[src/rtl/gate_lu_pkg.sv]
// Shared definitions for the gate logic unit: opcodes, FSM states, width bounds
// and the two primitive cells the gate networks are allowed to use.
package gate_lu_pkg;

    localparam int WIDTH_MIN = 1;
    localparam int WIDTH_MAX = 8;

    localparam logic [2:0] OP_NOT  = 3'd0;
    localparam logic [2:0] OP_AND  = 3'd1;
    localparam logic [2:0] OP_OR   = 3'd2;
    localparam logic [2:0] OP_NAND = 3'd3;
    localparam logic [2:0] OP_NOR  = 3'd4;
    localparam logic [2:0] OP_XOR  = 3'd5;
    localparam logic [2:0] OP_XNOR = 3'd6;
    localparam logic [2:0] OP_PASS = 3'd7;

    localparam bit BASE_NAND = 1'b0;
    localparam bit BASE_NOR  = 1'b1;

    typedef enum logic [1:0] {StIdle, StSweep, StDone} state_e;

    function automatic logic nand2(input logic p, input logic q);
        return ~(p & q);
    endfunction

    function automatic logic nor2(input logic p, input logic q);
        return ~(p | q);
    endfunction

endpackage

[src/rtl/gate_network.sv]
// Combinational bitwise logic unit built from a single universal cell type:
// BASE_NAND uses only 2-input NAND cells, BASE_NOR only 2-input NOR cells.
module gate_network
    import gate_lu_pkg::*;
#(
    parameter int WIDTH = 4,
    parameter bit BASE  = BASE_NAND
) (
    input  logic [2:0]       op,
    input  logic [WIDTH-1:0] a,
    input  logic [WIDTH-1:0] b,
    output logic [WIDTH-1:0] y
);

    // 2:1 mux realised in the network's own cell type.
    function automatic logic mux2(input logic s, input logic d0, input logic d1);
        logic m0, m1;
        if (BASE == BASE_NAND) begin
            return nand2(nand2(d0, nand2(s, s)), nand2(d1, s));
        end else begin
            m0 = nor2(nor2(d0, d0), s);
            m1 = nor2(nor2(d1, d1), nor2(s, s));
            return nor2(nor2(m0, m1), nor2(m0, m1));
        end
    endfunction

    for (genvar i = 0; i < WIDTH; i++) begin : g_bit
        logic       na, nb, nab, x1, x2, t;
        logic [7:0] f;
        logic [3:0] l1;
        logic [1:0] l2;

        if (BASE == BASE_NAND) begin : g_nand
            assign na  = nand2(a[i], a[i]);
            assign nb  = nand2(b[i], b[i]);
            assign nab = nand2(a[i], b[i]);
            assign x1  = nand2(a[i], nab);
            assign x2  = nand2(b[i], nab);
            assign t   = nand2(na, nb);           // a | b
            assign f[OP_NOT]  = na;
            assign f[OP_AND]  = nand2(nab, nab);
            assign f[OP_OR]   = t;
            assign f[OP_NAND] = nab;
            assign f[OP_NOR]  = nand2(t, t);
            assign f[OP_XOR]  = nand2(x1, x2);
            assign f[OP_XNOR] = nand2(f[OP_XOR], f[OP_XOR]);
            assign f[OP_PASS] = nand2(na, na);
        end else begin : g_nor
            assign na  = nor2(a[i], a[i]);
            assign nb  = nor2(b[i], b[i]);
            assign nab = nor2(a[i], b[i]);
            assign x1  = nor2(a[i], nab);
            assign x2  = nor2(b[i], nab);
            assign t   = nor2(na, nb);            // a & b
            assign f[OP_NOT]  = na;
            assign f[OP_AND]  = t;
            assign f[OP_OR]   = nor2(nab, nab);
            assign f[OP_NAND] = nor2(t, t);
            assign f[OP_NOR]  = nab;
            assign f[OP_XNOR] = nor2(x1, x2);
            assign f[OP_XOR]  = nor2(f[OP_XNOR], f[OP_XNOR]);
            assign f[OP_PASS] = nor2(na, na);
        end

        for (genvar k = 0; k < 4; k++) begin : g_l1
            assign l1[k] = mux2(op[0], f[2*k], f[2*k+1]);
        end
        for (genvar k = 0; k < 2; k++) begin : g_l2
            assign l2[k] = mux2(op[1], l1[2*k], l1[2*k+1]);
        end
        assign y[i] = mux2(op[2], l2[0], l2[1]);
    end

endmodule

[src/rtl/gate_logic_unit.sv]
// Registered bitwise logic unit with NAND/NOR dual networks and a self-test
// sequencer that sweeps every {op, a, b} and counts network disagreements.
module gate_logic_unit
    import gate_lu_pkg::*;
#(
    parameter int WIDTH = 4
) (
    input  logic                 clk,
    input  logic                 rst,
    input  logic                 in_valid,
    input  logic [2:0]           op,
    input  logic [WIDTH-1:0]     a,
    input  logic [WIDTH-1:0]     b,
    input  logic                 base_sel,
    input  logic                 start,
    input  logic                 fault_inj,
    output logic [WIDTH-1:0]     y,
    output logic                 out_valid,
    output logic                 busy,
    output logic                 done,
    output logic [2*WIDTH+3:0]   err_count,
    output logic                 err_flag,
    output logic [2*WIDTH+2:0]   first_err_vec
);

    localparam int VW = 3 + 2 * WIDTH;
    localparam int CW = VW + 1;
    localparam logic [VW-1:0] V_LAST  = '1;
    localparam logic [CW-1:0] ERR_MAX = '1;

    if (WIDTH < WIDTH_MIN || WIDTH > WIDTH_MAX) begin : g_bad_width
        $error("gate_logic_unit: WIDTH out of range");
    end

    state_e           state_q, state_d;
    logic [VW-1:0]    v_q, v_d;
    logic             cmp_valid_q, cmp_valid_d;
    logic             cmp_mis_q, cmp_mis_d;
    logic             cmp_last_q, cmp_last_d;
    logic [VW-1:0]    cmp_vec_q, cmp_vec_d;
    logic [WIDTH-1:0] y_q, y_d;
    logic             out_valid_q, out_valid_d;
    logic [CW-1:0]    err_q, err_d;
    logic [VW-1:0]    first_q, first_d;

    logic [2:0]       net_op;
    logic [WIDTH-1:0] net_a, net_b, nand_y, nor_raw, nor_y;

    // During a sweep both networks see the vector counter instead of the ports.
    always_comb begin
        if (state_q == StSweep) begin
            {net_op, net_a, net_b} = v_q;
        end else begin
            {net_op, net_a, net_b} = {op, a, b};
        end
        nor_y    = nor_raw;
        nor_y[0] = nor_raw[0] ^ fault_inj;
    end

    gate_network #(.WIDTH(WIDTH), .BASE(BASE_NAND)) u_nand (
        .op (net_op),
        .a  (net_a),
        .b  (net_b),
        .y  (nand_y)
    );

    gate_network #(.WIDTH(WIDTH), .BASE(BASE_NOR)) u_nor (
        .op (net_op),
        .a  (net_a),
        .b  (net_b),
        .y  (nor_raw)
    );

    always_ff @(posedge clk or posedge rst) begin
        if (rst) begin
            state_q <= StIdle;
        end else begin
            state_q <= state_d;
        end
    end

    always_comb begin
        state_d = state_q;
        unique case (state_q)
            StIdle:  if (start) state_d = StSweep;
            StSweep: if (cmp_last_q) state_d = StDone;
            StDone:  state_d = StIdle;
            default: state_d = StIdle;
        endcase
    end

    always_comb begin
        busy = (state_q != StIdle);
        done = (state_q == StDone);
    end

    always_comb begin
        v_d         = v_q;
        cmp_valid_d = 1'b0;
        cmp_mis_d   = cmp_mis_q;
        cmp_last_d  = 1'b0;
        cmp_vec_d   = cmp_vec_q;
        y_d         = y_q;
        out_valid_d = 1'b0;
        err_d       = err_q;
        first_d     = first_q;

        unique case (state_q)
            StIdle: begin
                if (start) begin
                    v_d     = '0;
                    err_d   = '0;
                    first_d = '0;
                end else if (in_valid) begin
                    y_d         = base_sel ? nor_y : nand_y;
                    out_valid_d = 1'b1;
                end
            end
            StSweep: begin
                // Terminal vector holds the counter; its compare drains next cycle.
                if (!cmp_last_q) begin
                    cmp_valid_d = 1'b1;
                    cmp_mis_d   = (nand_y != nor_y);
                    cmp_vec_d   = v_q;
                    cmp_last_d  = (v_q == V_LAST);
                    if (v_q != V_LAST) v_d = v_q + 1'b1;
                end
            end
            default: ;
        endcase

        if (cmp_valid_q && cmp_mis_q) begin
            if (err_q == '0) first_d = cmp_vec_q;
            if (err_q != ERR_MAX) err_d = err_q + 1'b1;
        end
    end

    always_ff @(posedge clk or posedge rst) begin
        if (rst) begin
            v_q         <= '0;
            cmp_valid_q <= 1'b0;
            cmp_mis_q   <= 1'b0;
            cmp_last_q  <= 1'b0;
            cmp_vec_q   <= '0;
            y_q         <= '0;
            out_valid_q <= 1'b0;
            err_q       <= '0;
            first_q     <= '0;
        end else begin
            v_q         <= v_d;
            cmp_valid_q <= cmp_valid_d;
            cmp_mis_q   <= cmp_mis_d;
            cmp_last_q  <= cmp_last_d;
            cmp_vec_q   <= cmp_vec_d;
            y_q         <= y_d;
            out_valid_q <= out_valid_d;
            err_q       <= err_d;
            first_q     <= first_d;
        end
    end

    assign y             = y_q;
    assign out_valid     = out_valid_q;
    assign err_count     = err_q;
    assign err_flag      = (err_q != '0);
    assign first_err_vec = first_q;

endmodule
[config.mk]
export PLATFORM = ihp-sg13g2
export DESIGN_NAME = gate_logic_unit
export DESIGN_NICKNAME = d
export VERILOG_FILES = /design/src/rtl/gate_lu_pkg.sv /design/src/rtl/gate_network.sv /design/src/rtl/gate_logic_unit.sv
export SDC_FILE = /design/constraint.sdc
export NUM_CORES = 1
export LEC_CHECK = 0
export ABC_AREA = 0
export BUFFER_PORTS_ARGS = -buffer_cell sg13g2_buf_2
export CAP_MARGIN = 5
export CORE_MARGIN = 20
export CORE_UTILIZATION = 58
export CTS_CLUSTER_DIAMETER = 80
export DETAILED_ROUTE_END_ITERATION = 16
export GPL_TIMING_DRIVEN = 0
export PLACE_DENSITY = 0.79
export SLEW_MARGIN = 20
export SYNTH_ARGS = -nofsm -noshare
export SYNTH_HDL_FRONTEND = slang
export SYNTH_SLANG_ARGS = --single-unit
[constraint.sdc]
create_clock -name clk -period 1.89 [get_ports clk]
set_input_delay 0.0945 -clock clk [delete_from_list [all_inputs] [get_ports clk]]
set_output_delay 0.0945 -clock clk [all_outputs]
set_load 0.005 [all_outputs]
# After elaboration in Yosys (flattened, before gate mapping)
# Index checks and enable logic that the tools add are counted.
# word_totals
input_bits,17
ff_bits,55
out_inout_bits,31
word_cells,484
# op_classes
addsub,2
bitwise,426
eq_ne,10
n_reduce_logical,10
n_mux,26
# ops
cell,count
$not 1->1,217
$and 1x1->1,104
$or 1x1->1,104
$mux 11,7
$mux 12,4
$pmux 11 s2,1
$add 12x1->12 const B,1
$logic_not 12->1,1
$mux 4,3
$ne 12x12->1 const B,1
$reduce_bool 12->1,1
$add 11x1->11 const B,1
$eq 11x11->1 const B,1
$ne 11x11->1 const B,1
$mux 1,7
$ne 2x2->1 const B,3
$mux 2,2
$ne 4x4->1,1
$pmux 2 s2,1
$reduce_and 2->1,2
$reduce_and 4->1,1
$reduce_bool 2->1,2
$mux 3,1
$reduce_and 3->1,1
6 further kinds,6

# Logic depth before layout (Yosys ltp)
# logic_depth
ltp_word,21
ltp_mapped,9
mapped_depth_nobuf,6

# By module
# From an unflattened synthesis, not the netlist that was laid out.
# hier_totals
cells_unflattened,404
area_unflattened_um2,6457.1
# modules_own_cells
mod,cells_each,area_each_um2,n_inst,seq_area_each_um2
gate_logic_unit,291,5107.3,1,2694.4
gate_network at u_nand,57,714.8,1,0.0
gate_network at u_nor,56,635.0,1,0.0

# Least setup slack after synthesis
# Ideal clock, no wire load.
# synth_timing
path_type,register -> register
startpoint,reg err_q[0] (netlist: err_count[0])
endpoint,reg err_q[3] (netlist: err_count[3])
stages_incl_launch_ff,9
slack_ns,0.524
n_path_buf,2
t_required_ns,1.752
setup_time_ns,0.138
period_less_slack_ns,1.366
arrival_time_ns,1.228
path_cell_list,dfrbpq_1 and4_2 and4_2 and2_2 buf_8 nand4_1 and2_1 buf_4 a221oi_1
# synth_between
elab_chain_cells,3
elab_cells_between_ends,4
classes_between,1 x add/sub; 1 x eq/ne; 2 x mux
# synth_rtl
element,line,text
"start, declared",gate_logic_unit.sv:43,"logic [CW-1:0] err_q, err_d;"
"start signal, assigned",gate_logic_unit.sv:157,err_q <= err_d;
$add 12x1->12 / $ne 12x12->1 (equally long branches),gate_logic_unit.sv:134,if (err_q != ERR_MAX) err_d = err_q + 1'b1;
$mux 12 *,gate_logic_unit.sv:134,
$mux 12 *,gate_logic_unit.sv:132,if (cmp_valid_q && cmp_mis_q) begin
net err_d[3],gate_logic_unit.sv:43,
# The timed path passes the listed nets; every way through them passes the cells marked *.
# A chain may end at the register's enable or synchronous reset.

# Worst setup path after layout
# layout_timing
startpoint,reg state_q[1]
endpoint,reg y_q[1] (netlist: y[1])
# layout_between
elab_chain_cells,21
elab_cells_between_ends,115
classes_between,1 x eq/ne; 4 x mux; 108 x bitwise; 2 x reduce/logical
# layout_rtl
element,line,text
"start, declared",gate_logic_unit.sv:35,"state_e state_q, state_d;"
"start signal, assigned",gate_logic_unit.sv:76,state_q <= StIdle;
"start signal, assigned",gate_logic_unit.sv:78,state_q <= state_d;
$eq 2x1->1,gate_logic_unit.sv:51,if (state_q == StSweep) begin
$mux 4,gate_logic_unit.sv:51,
$and 1x1->1,gate_lu_pkg.sv:23,return ~(p & q);
$not 1->1,gate_lu_pkg.sv:23,
$and 1x1->1,gate_lu_pkg.sv:23,
$not 1->1,gate_lu_pkg.sv:23,
$and 1x1->1,gate_lu_pkg.sv:23,
$not 1->1,gate_lu_pkg.sv:23,
[5 not listed],-,
$not 1->1,gate_lu_pkg.sv:23,
$and 1x1->1,gate_lu_pkg.sv:23,
$not 1->1,gate_lu_pkg.sv:23,
$and 1x1->1,gate_lu_pkg.sv:23,
$not 1->1,gate_lu_pkg.sv:23,
$and 1x1->1,gate_lu_pkg.sv:23,
$not 1->1,gate_lu_pkg.sv:23,
$mux 4,gate_logic_unit.sv:115,y_d = base_sel ? nor_y : nand_y;
"end signal, assigned",gate_logic_unit.sv:155,y_q <= y_d;
"end, declared",gate_logic_unit.sv:41,"logic [WIDTH-1:0] y_q, y_d;"
# Several ways; a longest one is shown, not always the timed one.

==> impl_results.md <==
- Outcome: completed
- Worst Reg-to-Reg Cells: 11
- Register area share after synthesis: 0.456
- Remaining DRCs: 0
- Clk network pwr share: 0.119
- Synth warn: 1
- Core area: 9480 µm²
- Fin crit period: 1.76 ns
- Syn nets: 400
- Pin count of the biggest net entering global routing: 9
- Initial Util: 0.623
- CTS tree: built
- WL per Instance: 27.3 µm
- Critical R2R Launch: state_q[1]
- Die Width: 141 µm
- Sequential power share: 0.620
- Peak supply drop: 4510 µV
- Max cap viols: 0
- First-pass GRT wire length: 20000 µm
- Relative slew slack: 0.876
- Fmax: 0.567 GHz
- Filler Cell Count: 482
- Distinct cells, synth: 29
- Fin. max-slew vios: 0
- Syn avg cell area: 15.4 µm²
- Min-delay src: fault_inj
- Fin util: 0.706
- Fraction of layout cells with a size suffix above 1: 0.146
- 1st-iter DRT viols: 260
- Detailed Route WL: 12900 µm
- Clk sinks: 55
- Fin crit share: 0.933
- Overflow after GRT: 0
- Clock Latency Late Sink: 0.23 ns
- Buffers on Ports: 47
- CP Capture Type: flip-flop
- Clk buf depth: 2
- Arr. time, crit path: 1.86 ns
- # setup viols final: 0
- Reg-to-reg slack, setup: 0.13 ns
- Post-CTS Setup Repair Bufs: 0
- Area leader, netlist: dfrbpq_1
- Critical R2R Capture: y[1]
- Placed wire-length estimate: 10100 µm
- P_sw: 0.900 mW
- Initial antenna violation count: 0
- Htree depth: 3
- Crit-path max FO: 8
- Vias/cell: 6.68
- Post-Synthesis Cells: 383
- Power Density: 523 nW/µm²
- Final net count: 489
- Cell Area, Synth: 5900 µm²
- Clock slew seen by the registers of the worst setup and hold paths: 0.05 ns
- Hold Crit Depth: 2
- Max-fanout violation count: 0
- Setup_tns: 0 ns
- Die area: 19900 µm²
- Clock root cell: buf_4
- Post-synth top area share: 0.456
- Crit Path Class: reg -> reg
- Ant. Diodes: 0
- GP Congestion: 0.499
- Worst min path class: in -> reg
- Tap cells: 0
- Cell count after placement: 461
- Min-Delay Endpoint: cmp_mis_q
- Die Height: 141 µm
- Final antenna-violating net count: 0
- RSZ-0062 raised after global routing: no
- Worst slew pin tran: 0.312 ns
- Register bit count reported by yosys: 55
- Top cells by area, synth: dfrbpq_1 (46%), mux2_1 (9.5%), o21ai_1 (7.1%)
- Num rows: 25
- Setup crit start kind: flip-flop
- Vias in the first global route: 3030
- Sw Ratio: 0.257
- Via count: 3145
- Final hold violation count: 0
- Length of the first detailed-routing pass in iterations: 4
- Worst Skew: 0.00807 ns
- Total GRT Usage: 0.0882
- Leakage power: 206 nW
- CTS buffer count: 9
- Layout area overhead: 13.4%
- Hold_ws: 0.0844 ns
- Fin cells: 471
- Worst Path Required: 1.99 ns
- Int Pwr: 2.60 mW
- Io pins: 48
- Part of the power in combinational logic: 0.261
[kinds of logic (layout without fill, tap and decap cells)]
kind of cell	count (synthesis)	count (layout)	share of synthesized area
AOI/OAI and AO/OA	100	100	0.168
buffers and inverters	54	142	0.0636
DFF	55	55	0.456
muxes	31	31	0.0953
and+or+nand+nor	143	143	0.217
[power groups by stage]
| stage | Clock [mW] | Sequential (mW) | Combinational [mW] |
|---|---|---|---|
| floorplan | 0 | 2.14 | 0.567 |
| global placement | 0 | 2.18 | 0.848 |
| detailed placement | 0 | 2.19 | 0.906 |
| CTS | 0.423 | 2.17 | 0.913 |
| global route | 0.454 | 2.19 | 1.02 |
| finish | 0.416 | 2.17 | 0.914 |
[registers in the layout (all words and copies together), names as in the netlist]
| signal | cells |
|---|---|
| cmp_mis_q | 1 |
| first_err_vec | 11 |
| err_count | 12 |
| v_q | 11 |
| out_valid | 1 |
| cmp_vec_q | 11 |
| state_q | 2 |
| cmp_last_q | 1 |
| cmp_valid_q | 1 |
| y | 4 |
[worst max-delay path by stage]
stage                       startpoint            to  slack, ns  cells after the start
final                       state_q[1]          y[1]       0.13                     11
after global routing        state_q[1]          y[1]       0.03                     11
after CTS                   state_q[1]          y[1]       0.09                     11
after detailed placement    state_q[1]          y[1]       0.12                     11
after global placement             rst          y[0]       0.22                      2
after floorplan           err_count[0]  err_count[3]       0.52                      8
[per-layer routing]
| layer | routed length [µm] | vias up | GRT usage |
|---|---|---|---|
| Metal5 | 29 | - | 0 |
| Metal4 | 661 | 6 | 0 |
| Metal3 | 5560 | 120 | 0.134 |
| Metal2 | 6610 | 1449 | 0.231 |
| Metal1 | - | 1570 | - |
[layout by cell type (no fill, tap or decap)]
master	synthesis	routed
nand3b_1	4	4
buf_4	2	11
a221oi_1	11	11
nand4_1	5	5
mux2_1	31	31
nor4_1	5	5
a22oi_1	8	8
or3_1	1	1
inv_1	29	30
or2_1	6	6
buf_2	3	51
nor2_1	20	20
and3_1	1	1
nor3_1	10	10
and4_2	2	2
nand3_1	32	32
dfrbpq_1	55	55
o21ai_1	46	46
nor2b_2	2	2
and2_1	16	16
nand2_2	1	1
buf_1	19	49
nand2_1	26	26
buf_8	1	1
a21o_1	3	3
nand2b_1	9	9
nor2b_1	2	2
and2_2	1	1
a21oi_1	32	32
[what timing repair did]
| action | in CTS | in global routing |
|---|---|---|
| hold buffers | 0 | 0 |
| gates resized for setup | 0 | 1 |
| endpoints found under the setup margin | 0 | 3 |
[cell usage after synthesis, drive strengths merged]
library cell / instances
nand2: 27
a22oi: 8
mux2: 31
or2: 6
nor4: 5
a221oi: 11
buf: 25
and4: 2
or3: 1
and3: 1
nor3: 10
nand2b: 9
dfrbpq: 55
a21oi: 32
nor2b: 4
and2: 17
o21ai: 46
inv: 29
nand3b: 4
nand3: 32
a21o: 3
nor2: 20
nand4: 5
[critical path, stage by stage (launching register included)]
cell,delay [ns]
dfrbpq_1,0.22
nand2b_1,0.08
buf_2,0.12
buf_2,0.12
buf_2,0.13
buf_2,0.13
buf_1,0.18
buf_1,0.14
buf_1,0.18
a22oi_1,0.13
a21o_1,0.14
o21ai_1,0.07
[per-stage QoR]
step / cell area (µm²) / setup slack (ns) / total power [mW]
finish: 6690 / 0.127 / 3.50
global route: 6690 / 0.0349 / 3.66
CTS: 6690 / 0.0936 / 3.50
detailed placement: 6560 / 0.116 / 3.10
global placement: 6330 / 0.220 / 3.03
floorplan: 5900 / 0.524 / 2.71
[cell type report]
| class | instances | area [µm²] | share of cell area |
|---|---|---|---|
| Buffer | 25 | 218 | 0.0325 |
| Clock buffer | 9 | 131 | 0.0195 |
| Clock inverter | 1 | 5.44 | 0.000813 |
| Inverter | 29 | 158 | 0.0236 |
| Multi-Input combinational cell | 274 | 2830 | 0.423 |
| Sequential cell | 55 | 2690 | 0.403 |
| Timing Repair Buffer | 78 | 653 | 0.0976 |
(Power assumes the default switching activity.)
